`config.mk`:
```
export PLATFORM = asap7
export DESIGN_NAME = fix_frame_detector
export DESIGN_NICKNAME = d
export VERILOG_FILES = /design/src/rtl/fix_frame_detector.sv
export SDC_FILE = /design/constraint.sdc
export NUM_CORES = 1
export LEC_CHECK = 0
export BUFFER_PORTS_ARGS = -buffer_cell BUFx2_ASAP7_75t_R
export CAP_MARGIN = 25
export CORE_UTILIZATION = 25
export CORNER = BC
export DETAILED_ROUTE_END_ITERATION = 10
export PLACE_DENSITY_LB_ADDON = 0.12
export SETUP_SLACK_MARGIN = 15.0
export SLEW_MARGIN = 20
export SYNTH_ARGS = -nofsm -noshare
export SYNTH_HDL_FRONTEND = slang
export SYNTH_SLANG_ARGS = --single-unit
```
`constraint.sdc`:
```
# times in ps, capacitances in fF
create_clock -name clk -period 360 [get_ports clk]
set_input_delay 90 -clock clk [delete_from_list [all_inputs] [get_ports clk]]
set_output_delay 90 -clock clk [all_outputs]
set_load 3 [all_outputs]
```
`src/rtl/fix_frame_detector.sv`:
```
// FIX byte-stream framer: finds "8=" headers and "<SOH>10=" trailers, forwards message bytes
// with start/end strobes and decodes the 3-digit ASCII checksum field that follows the trailer.
module fix_frame_detector #(
  parameter int MAX_BODY_LEN = 1024,
  parameter int LEN_W        = 11
) (
  input  logic       clk,
  input  logic       rst,
  input  logic [7:0] byte_i,
  input  logic       valid_i,
  output logic [7:0] data_o,
  output logic       data_valid_o,
  output logic       start_o,
  output logic       end_o,
  output logic       in_frame_o,
  output logic [7:0] rx_cksum_o,
  output logic       rx_cksum_vld_o,
  output logic       frame_err_o,
  output logic [1:0] dbg_state_o
);

  localparam logic [7:0] SOH    = 8'h01;
  localparam logic [7:0] ASC_0  = 8'h30;
  localparam logic [7:0] ASC_1  = 8'h31;
  localparam logic [7:0] ASC_8  = 8'h38;
  localparam logic [7:0] ASC_9  = 8'h39;
  localparam logic [7:0] ASC_EQ = 8'h3D;

  typedef enum logic [1:0] {S_HUNT, S_HDR, S_BODY, S_CKSUM} state_t;

  state_t           r_state;
  state_t           w_state_nxt;
  logic [23:0]      r_hist;      // {oldest, middle, newest} accepted bytes
  logic [LEN_W-1:0] r_len;
  logic [1:0]       r_digits;
  logic [9:0]       r_val;

  logic [7:0]       r_data;
  logic             r_dv;
  logic             r_start;
  logic             r_end;
  logic             r_in_frame;
  logic [7:0]       r_cksum;
  logic             r_cksum_vld;
  logic             r_err;

  logic             w_is_digit;
  logic             w_trailer;
  logic             w_len_full;
  logic             w_hdr_start;
  logic [9:0]       w_val_mac;
  logic             w_start;
  logic             w_end;
  logic             w_fwd;
  logic             w_err;
  logic             w_ck_ok;
  logic             w_acc;

  // valid_i qualifies byte_i for one cycle; there is no ready, the stream is never stalled.
  assign w_is_digit  = (byte_i >= ASC_0) && (byte_i <= ASC_9);
  assign w_trailer   = (byte_i == ASC_EQ) && (r_hist == {SOH, ASC_1, ASC_0});
  assign w_len_full  = (r_len == LEN_W'(MAX_BODY_LEN));
  assign w_hdr_start = (byte_i == ASC_8) && (r_hist[7:0] == SOH);
  assign w_val_mac   = (r_val * 10'd10) + {6'd0, byte_i[3:0]};

  always_ff @(posedge clk) begin
    if (rst) r_state <= S_HUNT;
    else     r_state <= w_state_nxt;
  end

  always_comb begin
    w_state_nxt = r_state;
    if (valid_i) begin
      case (r_state)
        S_HUNT:  if (w_hdr_start) w_state_nxt = S_HDR;
        S_HDR: begin
          if (byte_i == ASC_EQ)  w_state_nxt = S_BODY;
          else if (w_hdr_start)  w_state_nxt = S_HDR;
          else                   w_state_nxt = S_HUNT;
        end
        S_BODY: begin
          if (w_trailer)         w_state_nxt = S_CKSUM;
          else if (w_len_full)   w_state_nxt = S_HUNT;
        end
        S_CKSUM: begin
          if (!(w_is_digit && (r_digits != 2'd3))) w_state_nxt = S_HUNT;
        end
        default:                 w_state_nxt = S_HUNT;
      endcase
    end
  end

  always_comb begin
    w_start = 1'b0;
    w_end   = 1'b0;
    w_fwd   = 1'b0;
    w_err   = 1'b0;
    w_ck_ok = 1'b0;
    w_acc   = 1'b0;
    if (valid_i) begin
      case (r_state)
        S_HDR: begin
          w_start = (byte_i == ASC_EQ);
          w_fwd   = (byte_i == ASC_EQ);
        end
        S_BODY: begin
          // The trailer wins over the length limit so a body of exactly MAX_BODY_LEN bytes closes.
          if (w_trailer) begin
            w_end = 1'b1;
            w_fwd = 1'b1;
          end else if (w_len_full) begin
            w_err = 1'b1;
          end else begin
            w_fwd = 1'b1;
          end
        end
        S_CKSUM: begin
          if (w_is_digit && (r_digits != 2'd3))
            w_acc = 1'b1;
          else if ((byte_i == SOH) && (r_digits == 2'd3) && (r_val <= 10'd255))
            w_ck_ok = 1'b1;
          else
            w_err = 1'b1;
        end
        default: ;
      endcase
    end
  end

  always_ff @(posedge clk) begin
    if (rst) begin
      r_hist      <= {SOH, SOH, SOH};
      r_len       <= '0;
      r_digits    <= '0;
      r_val       <= '0;
      r_data      <= '0;
      r_dv        <= 1'b0;
      r_start     <= 1'b0;
      r_end       <= 1'b0;
      r_in_frame  <= 1'b0;
      r_cksum     <= '0;
      r_cksum_vld <= 1'b0;
      r_err       <= 1'b0;
    end else begin
      r_dv        <= w_fwd;
      r_start     <= w_start;
      r_end       <= w_end;
      r_cksum_vld <= w_ck_ok;
      r_err       <= w_err;
      if (valid_i) begin
        r_data <= byte_i;
        r_hist <= {r_hist[15:0], byte_i};
      end
      if (w_start)    r_len <= '0;
      else if (w_fwd) r_len <= r_len + 1'b1;
      if (w_end) begin
        r_digits <= '0;
        r_val    <= '0;
      end else if (w_acc) begin
        r_digits <= r_digits + 1'b1;
        r_val    <= w_val_mac;
      end
      if (w_ck_ok) r_cksum <= r_val[7:0];
      if (w_start)               r_in_frame <= 1'b1;
      else if (w_ck_ok || w_err) r_in_frame <= 1'b0;
    end
  end

  assign data_o         = r_data;
  assign data_valid_o   = r_dv;
  assign start_o        = r_start;
  assign end_o          = r_end;
  assign in_frame_o     = r_in_frame;
  assign rx_cksum_o     = r_cksum;
  assign rx_cksum_vld_o = r_cksum_vld;
  assign frame_err_o    = r_err;
  assign dbg_state_o    = r_state;

endmodule

```
`asap7_excerpts/config.mk`:
```
# Some lines of asap7/config.mk
# The design's config.mk overrides what is set with ?=.
export DONT_USE_CELLS          = *x1p*_ASAP7* *xp*_ASAP7*
export DONT_USE_CELLS          += SDF* ICG*
export PLACE_DENSITY ?= 0.60
export MIN_ROUTING_LAYER       ?= M2
export MIN_CLK_ROUTING_LAYER   ?= M4
export MAX_ROUTING_LAYER       ?= M7
```
`asap7_excerpts/tech.lef`:
```
# Some lines of asap7/lef/asap7_tech_1x_201209.lef
LAYER M2
  TYPE ROUTING ;
  DIRECTION HORIZONTAL ;
  WIDTH 0.018 ;
  PITCH 0.045 0.036 ;
END M2
LAYER M3
  TYPE ROUTING ;
  DIRECTION VERTICAL ;
  PITCH 0.036 ;
  WIDTH 0.018 ;
END M3
LAYER M4
  TYPE ROUTING ;
  DIRECTION HORIZONTAL ;
  PITCH 0.048 ;
  WIDTH 0.024 ;
END M4
LAYER M5
  TYPE ROUTING ;
  DIRECTION VERTICAL ;
  PITCH 0.048 ;
  WIDTH 0.024 ;
END M5
LAYER M6
  TYPE ROUTING ;
  DIRECTION HORIZONTAL ;
  PITCH 0.064 ;
  WIDTH 0.032 ;
END M6
LAYER M7
  TYPE ROUTING ;
  DIRECTION VERTICAL ;
  PITCH 0.064 ;
  WIDTH 0.032 ;
  TYPE ROUTING ;
  DIRECTION VERTICAL ;
END M7
# Some lines of asap7/lef/asap7sc7p5t_28_R_1x_220121a.lef
SITE asap7sc7p5t
  CLASS CORE ;
  SIZE 0.054 BY 0.270 ;
END asap7sc7p5t
```
`asap7_excerpts/setRC.tcl`:
```
# Some lines of asap7/setRC.tcl
# Resistance in kohm and capacitance in fF, per um of wire. Final timing uses extracted values instead.
set_layer_rc -layer M2 -resistance 4.62311E-02 -capacitance 1.84542E-01
set_layer_rc -layer M3 -resistance 3.63251E-02 -capacitance 1.53955E-01
set_layer_rc -layer M4 -resistance 2.03083E-02 -capacitance 1.89434E-01
set_layer_rc -layer M5 -resistance 1.93005E-02 -capacitance 1.71593E-01
set_layer_rc -layer M6 -resistance 1.18619E-02 -capacitance 1.76146E-01
set_layer_rc -layer M7 -resistance 1.25311E-02 -capacitance 1.47030E-01
set_wire_rc -signal -resistance 3.23151E-02 -capacitance 1.73323E-01
set_wire_rc -clock -resistance 5.13971E-02 -capacitance 1.44549E-01
```
`asap7_excerpts/cells.lib`:
```
/* Excerpt of the cell library that the flow read, with its values unchanged. It holds, for a
   selection of cell families, the type with the most total area after synthesis of the first run.
   Some cells of the worst setup path after layout of the first run are included. Some of that
   path's arcs have their delay table, with only the index points near the path's slews and loads.
   Of an arc's conditions, only those that set its delay on the path are kept. Units and nominal
   conditions, the same in each file, are given once. Everything else is left out. */
/* asap7/lib/NLDM/asap7sc7p5t_INVBUF_RVT_FF_nldm_220122.lib.gz */
library (asap7sc7p5t_INVBUF_RVT_FF_nldm_211120) {
  delay_model : table_lookup;
  capacitive_load_unit (1,ff);
  leakage_power_unit : "1pW";
  time_unit : "1ps";
  voltage_unit : "1V";
  nom_temperature : 0;
  nom_voltage : 0.77;
  operating_conditions (PVT_0P77V_0C) {
    process : 1;
    temperature : 0;
    voltage : 0.77;
  }
  lu_table_template (delay_template_7x7_x1) {
    variable_1 : input_net_transition;
    variable_2 : total_output_net_capacitance;
  }
  cell (INVx1_ASAP7_75t_R) {
    area : 0.04374;
    leakage_power () {
      value : 32.6162;
    }
    pin (Y) {
      direction : output;
      function : "!A";
      max_capacitance : 46.08;
      timing () {
        related_pin : "A";
        timing_sense : negative_unate;
        timing_type : combinational;
        cell_fall (delay_template_7x7_x1) {
          index_1 ("10, 20, 40");
          index_2 ("2.88, 5.76");
          values ( \
            "11.3697, 17.9746", \
            "14.3589, 21.2492", \
            "18.6943, 27.2499" \
          );
        }
      }
    }
    pin (A) {
      direction : input;
      capacitance : 0.683716;
    }
  }
}
/* asap7/lib/NLDM/asap7sc7p5t_OA_RVT_FF_nldm_211120.lib.gz */
library (asap7sc7p5t_OA_RVT_FF_nldm_211120) {
  cell (OA211x2_ASAP7_75t_R) {
    area : 0.11664;
    leakage_power () {
      value : 109.87;
    }
    pin (Y) {
      direction : output;
      function : "(A1 * B * C) + (A2 * B * C)";
      max_capacitance : 92.16;
    }
    pin (A1) {
      direction : input;
      capacitance : 0.541166;
    }
    pin (A2) {
      direction : input;
      capacitance : 0.570419;
    }
    pin (B) {
      direction : input;
      capacitance : 0.437017;
    }
    pin (C) {
      direction : input;
      capacitance : 0.447261;
    }
  }
}
/* asap7/lib/NLDM/asap7sc7p5t_SIMPLE_RVT_FF_nldm_211120.lib.gz */
library (asap7sc7p5t_SIMPLE_RVT_FF_nldm_250407) {
  lu_table_template (delay_template_7x7) {
    variable_1 : input_net_transition;
    variable_2 : total_output_net_capacitance;
  }
  cell (FAx1_ASAP7_75t_R) {
    area : 0.20412;
    pin (CON) {
      direction : output;
      function : "(!A * !B) + (!A * !CI) + (!B * !CI)";
      max_capacitance : 46.08;
      timing () {
        related_pin : "B";
        timing_sense : negative_unate;
        timing_type : combinational;
        when : "(!A * CI)";
        cell_rise (delay_template_7x7) {
          index_1 ("20, 40");
          index_2 ("1.44, 2.88, 5.76, 11.52");
          values ( \
            "23.1567, 30.7468, 45.6211, 74.9843", \
            "29.095, 36.9912, 51.918, 81.3386" \
          );
        }
      }
    }
    pin (SN) {
      direction : output;
      function : "(A * B * !CI) + (A * !B * CI) + (!A * B * CI) + (!A * !B * !CI)";
      max_capacitance : 46.08;
    }
    pin (A) {
      direction : input;
      capacitance : 2.04328;
    }
    pin (B) {
      direction : input;
      capacitance : 2.24198;
    }
    pin (CI) {
      direction : input;
      capacitance : 1.65129;
    }
  }
  cell (NAND2x1_ASAP7_75t_R) {
    area : 0.08748;
    cell_leakage_power : 73.0228;
    leakage_power () {
      value : 73.0228;
    }
    pin (Y) {
      direction : output;
      function : "(!A) + (!B)";
      max_capacitance : 46.08;
    }
    pin (A) {
      direction : input;
      capacitance : 1.07898;
    }
    pin (B) {
      direction : input;
      capacitance : 1.08055;
    }
  }
  cell (NOR2x1_ASAP7_75t_R) {
    area : 0.08748;
    pin (Y) {
      direction : output;
      function : "(!A * !B)";
      max_capacitance : 46.08;
      timing () {
        related_pin : "A";
        timing_sense : negative_unate;
        timing_type : combinational;
        cell_fall (delay_template_7x7) {
          index_1 ("40, 80, 160");
          index_2 ("1.44, 2.88");
          values ( \
            "16.8677, 21.8466", \
            "21.9238, 28.4973", \
            "28.8276, 37.3514" \
          );
        }
      }
    }
    pin (A) {
      direction : input;
      capacitance : 1.08944;
    }
    pin (B) {
      direction : input;
      capacitance : 1.10419;
    }
  }
  cell (XNOR2x2_ASAP7_75t_R) {
    area : 0.16038;
    pin (Y) {
      direction : output;
      function : "(A * B) + (!A * !B)";
      max_capacitance : 92.16;
      timing () {
        related_pin : "A";
        timing_sense : negative_unate;
        timing_type : combinational;
        when : "!B";
        cell_fall (delay_template_7x7) {
          index_1 ("5, 10, 20");
          index_2 ("1.44, 2.88");
          values ( \
            "24.3923, 26.9705", \
            "25.8455, 28.4222", \
            "28.2334, 30.7988" \
          );
        }
      }
    }
    pin (A) {
      direction : input;
      capacitance : 1.08224;
    }
    pin (B) {
      direction : input;
      capacitance : 1.01434;
    }
  }
}
/* asap7/lib/NLDM/asap7sc7p5t_SEQ_RVT_FF_nldm_220123.lib */
library (asap7sc7p5t_SEQ_RVT_FF_nldm_220123) {
  cell (DFFHQNx1_ASAP7_75t_R) {
    area : 0.2916;
    leakage_power () {
      value : 150.698;
    }
    pin (QN) {
      direction : output;
      function : "IQN";
      max_capacitance : 46.08;
    }
    pin (CLK) {
      direction : input;
      capacitance : 0.52201;
    }
    pin (D) {
      direction : input;
      capacitance : 0.62135;
    }
    ff (IQN,IQNN) {
      clocked_on : "CLK";
      next_state : "!D";
    }
  }
}
```
# Use of the excerpt's cells after synthesis of the first run
# cell n total_area_um2
set synth_cells_by_type {}
lappend synth_cells_by_type {DFFHQNx1 64 18.662}
lappend synth_cells_by_type {OA211x2 44 5.132}
lappend synth_cells_by_type {NAND2x1 50 4.374}
lappend synth_cells_by_type {INVx1 52 2.274}
lappend synth_cells_by_type {XNOR2x2 14 2.245}
lappend synth_cells_by_type {NOR2x1 20 1.750}
lappend synth_cells_by_type {FAx1 4 0.816}
lappend synth_cells_by_type {{other types (31)} 142 14.828}
lappend synth_cells_by_type {{all cells} 390 50.082}

# Cell delays on the worst setup path of the routed design of the first run
# Extracted parasitics: loads include the wires, and delays are computed at the effective capacitance, not at the whole load.
dict set report layout_launch {
  path_type {register -> register}
  launch_clock_arrival_ps 46.6
}
# cell arc edges wire_delay_in_ps input_transition_ps load_fF cell_delay_ps t_out_ps
set layout_arcs {}
lappend layout_arcs {DFFHQNx1 {CLK to QN} {rise to rise} 0.0 16.3 1.44 40.2 86.8}
lappend layout_arcs {INVx1 {A to Y} {rise to fall} 0.1 17.2 4.41 16.9 103.8}
lappend layout_arcs {FAx1 {B to CON} {fall to rise} 0.4 25.9 3.94 37.9 142.1}
lappend layout_arcs {NOR2x1 {A to Y} {rise to fall} 0.3 61.4 1.68 20.5 162.9}
lappend layout_arcs {FAx1 {CI to CON} {fall to rise} 0.1 23.1 3.84 35.3 198.4}
lappend layout_arcs {XNOR2x2 {A to Y} {rise to rise} 0.3 59.5 1.05 28.2 226.9}
lappend layout_arcs {XNOR2x2 {B to Y} {rise to fall} 0.1 8.5 2.28 26.8 253.8}
lappend layout_arcs {NOR2x1 {A to Y} {fall to rise} 0.2 10.8 1.83 11.2 265.2}
lappend layout_arcs {AND3x1 {A to Y} {rise to rise} 0.1 17.1 1.11 20.5 285.8}
lappend layout_arcs {XNOR2x2 {A to Y} {rise to fall} 0.0 11.4 0.66 24.8 310.6}
lappend layout_arcs {OA211x2 {A2 to Y} {fall to fall} 0.1 6.5 0.65 21.1 331.8}
dict set report layout_capture {
  t_arrival_ps 331.8
  required_ps 404.9
  path_slack_ps 73.1
}

==> results.md, run 1 <==
* Resized cells post-CTS at 0
* Compound-gate portion of the synthesized area at 19.2%
* Mapped Avg Cell Area at 0.128 um2
* DR vias at 3302
* Tightest Pin Transition at a little under 100 ps
* RSZ-0062 raised after global routing: no
* Reg clk slew, reported paths at 16 ps
* GRT overflow at 0
* Worst hold stages at 1
* YS warnings at 1
* DRC at 0
* Endpoints failing setup at 0
* Number of port buffers at 34
* Peak Freq at 3490 MHz
* Seq cells post-synth at 64
* Later-pin clock latency in the skew report at around 47 ps
* Htree depth at 3
* Vias in the first global route at 3234
* R2R setup slack at between 70 and 80 ps
* Clock sinks at 64
* First-pass GRT wire length at 1660 um
* Antenna viol nets, final at 0
* Power Density at 10600 mW/mm2
* Drt first pass iters at 3
* DIE AREA at 261 um2
* Setup TNS at 0 ps
* Worst Reg-to-Reg Cells at 10
* Post-synth top flop: DFFHQNx1
* Worst EP required at 405 ps
* Largest net degree at the start of global routing at 35
* Critical path class: reg2reg
* Cts bufs inserted at 9
* Synth area leader: DFFHQNx1
* Worst Hold End: r_digits[1]
* Total power at 0.593 mW
* Max transition margin at between 60 and 70%
* Post-layout minimum cycle time at 287 ps
* Fin nets at ~430
* CTS Root Cell: BUFx4
* Hold-fix buffers at CTS at 0
* Core Util, Final at 28.2%
* Wire length per cell at 2.00 um
* Total Wirelength at 1040 um
* Area grow syn2layout at 11.4%
* Core area at 198 um2
* Hold Path Class: reg2reg
* Post-synthesis sequential area ratio at 37.3%
* R2r startpoint: r_val[3]
* Mapped Area at 50.1 um2
* Leak pwr at 35.0 nW
* Ratio of cells with drive above 1 in the final layout at 37.1%
* Initial DRC Count at 84
* Starting Density at 25.3%
* Netlist cell types at 38
* Hold Crit Start: r_digits[1]
* Drt via density at 6.36
* Top cells by area, synth: DFFHQNx1, OA211x2, NAND2x1
* Crit end category: flip-flop
* Final worst path period share at 79.7%
* Most common cell after layout, fill and taps aside: DFFHQNx1
* Most frequent cells in the layout: DFFHQNx1, INVx1, NAND2x1
* Die W at 16.2 um
* Routability cong. at a little over 0.5
* Largest family of logic cells by synthesized area: simple AND/OR/NAND/NOR gates
* Mapped Cells at 390
* Syn_nets at 405
* Diode count at 0
* Worst-path fanout max at 4
* Ys async rst share at 0%
* Outcome: completed
* Max VDD drop at 0.00210 V
* Post-synth top area share at 37.3%
* Simple-Gate Fraction of Synth Area at roughly 25%
* Hold Fails Final Rpt at 0
* Adder-cell area share of the yosys netlist at between 1.5 and 2%
* Max Root-Sink Buffers at 2
* CP arrival at 332 ps
* R2R Path End: r_val[9]
* DPL Wire Length at approximately 800 um
* Gr usage total at 5.06%
* Clk_skew at about 2.9 ps
* Setup crit start kind: flip-flop
* Die Span Y at roughly 16 um
* CTS tree: done
* Cell Rows at 52
* Max-cap violations at 0
* Ports at 35
* Slew Limit Fails at 0
* Post-synthesis xor/xnor area fraction at about 6.4%
* Post-CTS Setup Bufs at 0
[layout make-up]
class                           instances  area [um2]
Multi-Input combinational cell        241        26.5
Timing Repair Buffer                   41        3.09
Inverter                               53        2.33
Clock inverter                          2       0.175
Sequential cell                        64        18.7
Clock buffer                           14        2.01
Tap cell                              104        3.03
Fill cell                             918         142
[cells by family (layout without fill, tap and decap cells)]
kind of cell    Yosys count  count (layout)
compound gates           81              81
fa+ha+maj                 5               5
simple gates            135             135
flops                    64              64
xor+xnor                 20              20
buf+inv                  85             110
[worst max-delay path, cell delays in order, from the launching register on]
cell      delay (ps)
DFFHQNx1          40
INVx1             17
FAx1              38
NOR2x1            21
FAx1              35
XNOR2x2           28
XNOR2x2           27
NOR2x1            11
AND3x1            21
XNOR2x2           25
OA211x2           21
[how the worst max path moves through the flow]
| stage | from | endpoint | slack [ps] | depth (start not counted) |
|---|---|---|---|---|
| after floorplan | r_val[3] | r_val[9] | 67 | 10 |
| after global placement | byte_i[1] | r_val[9] | 51 | 10 |
| after detailed placement | byte_i[1] | r_len[5] | 47 | 8 |
| after CTS | r_val[3] | r_val[9] | 72 | 10 |
| after global routing | r_val[3] | r_val[9] | 61 | 10 |
| final | r_val[3] | r_val[9] | 73 | 10 |
[metrics by stage]
step | cell area (um2) | worst slack (ps) | hold WS, ps | std cells
floorplan | 50.1 | 67.4 | 36.6 | 390
global placement | 53.6 | 50.8 | 37.5 | 503
detailed placement | 53.6 | 47.2 | 37.9 | 503
CTS | 55.8 | 71.8 | 38.0 | 519
global route | 55.8 | 61.0 | 40.0 | 519
finish | 55.8 | 73.1 | 38.0 | 519
[flip-flops by register name, indices dropped and copies added (netlist names)]
signal          count
rx_cksum_o          8
r_digits            2
dbg_state_o         2
rx_cksum_vld_o      1
data_valid_o        1
r_val              10
r_hist             24
data_o              1
frame_err_o         1
r_len              11
end_o               1
start_o             1
in_frame_o          1
[metal layers]
metal,GRT usage (%),up-vias,wire length (um)
M5,1.64,0,32
M7,0,-,0
M6,0,0,0
M1,-,1348,-
M4,1.87,26,54
M2,11.3,1816,462
M3,9.81,112,490
[power by group]
group | internal, mW | leakage [nW] | total, mW | switching (mW)
clock network | 0.147 | 1.86 | 0.254 | 0.107
logic | 0.0225 | 22.7 | 0.0536 | 0.0311
registers | 0.276 | 10.4 | 0.285 | 0.00884
[cells in the mapped netlist, types with 2 or more instances]
cell and count:
AND2x2 8, AND3x1 9, AND3x2 2, AND4x1 5, AND4x2 4, AND5x1 10, AO21x1 8, AO22x1 2
AOI21x1 3, AOI221x1 2, BUFx2 29, BUFx8 2, DFFHQNx1 64, FAx1 4, INVx1 52, NAND2x1 50
NAND3x1 2, NOR2x1 20, OA211x2 44, OA21x2 4, OAI21x1 12, OR2x2 9, OR3x1 4, OR4x1 9
XNOR2x2 14, XOR2x2 6
(Power assumes the default switching activity.)
==> run 2: changes to the inputs <==
==> constraint.sdc (replaced) <==
# times in ps, capacitances in fF
create_clock -name clk -period 237 [get_ports clk]
set_input_delay 59.25 -clock clk [delete_from_list [all_inputs] [get_ports clk]]
set_output_delay 59.25 -clock clk [all_outputs]
set_load 3 [all_outputs]
==> results.md, run 2 (synthesis results as in run 1) <==
* Endpoints failing setup at 3
* DIE AREA at around 260 um2
* Total power at 0.924 mW
* Hold Fails Final Rpt at 0
* Seq pwr share at approximately 46%
* Net Sw Frac at approximately 26%
* Cts bufs inserted at 9
* Reg with most FFs: r_hist
* Fillcell total at approximately 940
* Fin nets at around 500
* CP arrival at 296 ps
* Hold-fix buffers at CTS at 0
* Worst EP required at between 200 and 300 ps
* WL M4 at 57 um
* Hold Path Class: in2reg
* DPL Wire Length at just over 800 um
* Peak Freq at a little under 4000 MHz
* Gr usage total at 5.30%
* Area grow syn2layout at 26.0%
* Switch Pwr at 0.238 mW
* Final worst path period share at 109%
* Diode count at 0
* Starting Density at between 20% and 30%
* Drt first pass iters at 2
* CP max stage delay at 46 ps
* Hold slack at 33.2 ps
* Max Root-Sink Buffers at 2
* Worst Slack Setup Final at -20.5 ps
* Ports at 35
* M2 WL at 494 um
* Initial DRC Count at 113
* Pint at 0.686 mW
* RSZ-0062 raised after global routing: yes
* Setup TNS at -35.0 ps
* Slew Limit Fails at 0
* Reg clk slew, reported paths at around 20 ps
* Clk_skew at 4.49 ps
* First-pass GRT wire length at 1750 um
* Combinational share of power at 12.0%
* CTS Root Cell: BUFx4
* Cell Rows at 52
* Max-cap violations at 0
* Core area at between 150 and 200 um2
* DR vias at 3635
* Failing checks: setup timing
* Antenna viol nets, final at 0
* CP Cell Sequence: BUFx3 -> XNOR2x2 -> NOR2x1 -> FAx1 -> BUFx3 -> NOR2x1 -> AO22x2 -> AOI22x1 -> XNOR2x2 -> XNOR2x2 -> OA211x2
* DRC at 0
* Max transition margin at between 80% and 90%
* Wire length per cell at 1.84 um
* Most common cell after layout, fill and taps aside: BUFx3
* Regs by FF count: r_hist x24, r_len x11, r_val x10
* Die W at 16.2 um
* Setup crit start kind: flip-flop
* Most used cell, CP: XNOR2x2
* Routability cong. at 0.530
* GRT overflow at 0
* Tightest Pin Transition at 62.7 ps
* Power Density at between 10000 and 15000 mW/mm2
* Number of port buffers at 34
* Crit end category: flip-flop
* Leak pwr at 45.0 nW
* Max VDD drop at 0.00406 V
* Ratio of cells with drive above 1 in the final layout at 47.9%
* Clock sinks at between 60 and 70
* Drt via density at 6.13
* Most frequent cells in the layout: BUFx3, DFFHQNx1, INVx1
* Later-pin clock latency in the skew report at between 40 and 50 ps
* Slowest cell on the critical path: DFFHQNx1
* Outcome: complete, but fails checks
* Die Span Y at 16.2 um
* Post-layout minimum cycle time at 257 ps
* CTS tree: done
* Max FFs per register at 24
* Clk pwr share at 41.8%
* Largest net degree at the start of global routing at 36
* Vias in the first global route at 3494
* M3 routed wirelength at 509 um
* Worst-path fanout max at 2
* Total Wirelength at 1090 um
* Critical path class: reg2reg
* Htree depth at 3
-- run 2: final cells by class --
type	count	area, um2	share of cell area [%]
Timing Repair Buffer	114	10.1	15.9
Clock buffer	12	1.82	2.89
Clock inverter	4	0.365	0.578
Multi-Input combinational cell	242	26.8	42.4
Inverter	53	2.36	3.74
Tap cell	104	3.03	4.81
Sequential cell	64	18.7	29.6
-- run 2: metal layers --
| layer | part of all wire (%) | up-vias | track usage (%) |
|---|---|---|---|
| M6 | 0 | 0 | 0 |
| M3 | 47 | 120 | 10.1 |
| M2 | 45 | 1992 | 12.3 |
| M7 | 0 | - | 0 |
| M4 | 5.2 | 25 | 1.72 |
| M1 | - | 1498 | - |
| M5 | 2.8 | 0 | 1.74 |
-- run 2: repair_timing --
| item | CTS | global route |
|---|---|---|
| resized for setup | 6 | 2 |
| cloned | 2 | 0 |
| pin swaps | 27 | 23 |
| setup buffers | 6 | 0 |
| setup endpoints to repair | 21 | 26 |
-- run 2: stage by stage --
step	utilization [%]	setup WS (ps)	std cells	instance area (um2)
floorplan	-	-47.7	390	50.3
global placement	30.3	-25.4	569	60.0
detailed placement	30.3	-29.3	569	60.0
CTS	31.9	-23.8	593	63.0
global route	31.9	-28.6	593	63.1
finish	31.9	-20.5	593	63.1
-- run 2: final timing paths --
path / cells past startpoint / start / end / slack [ps]
setup / recovery: 11 / r_val[2] / r_val[9] / -20
setup reg to reg: 11 / r_val[2] / r_val[9] / -20
hold / removal: 2 / byte_i[7] / r_hist[7] / 33
hold reg to reg: 1 / r_digits[1] / r_digits[1] / 38
-- run 2: critical path, delay by kind of cell, from the launching register on --
| family | cells | cell delay (ps) |
|---|---|---|
| compound gates | 3 | 52 |
| xor+xnor | 3 | 68 |
| fa+ha+maj | 1 | 24 |
| buf+inv | 2 | 38 |
| flops | 1 | 46 |
| simple gates | 2 | 21 |
-- run 2: power by group through the flow --
stage	Clock (mW)	Combinational (mW)	Sequential [mW]
2_1_floorplan	0	0.0758	0.442
3_3_place_gp	0	0.109	0.442
3_5_place_dp	0	0.109	0.442
4_1_cts	0.394	0.112	0.427
5_1_grt	0.407	0.117	0.427
6_report	0.386	0.111	0.427
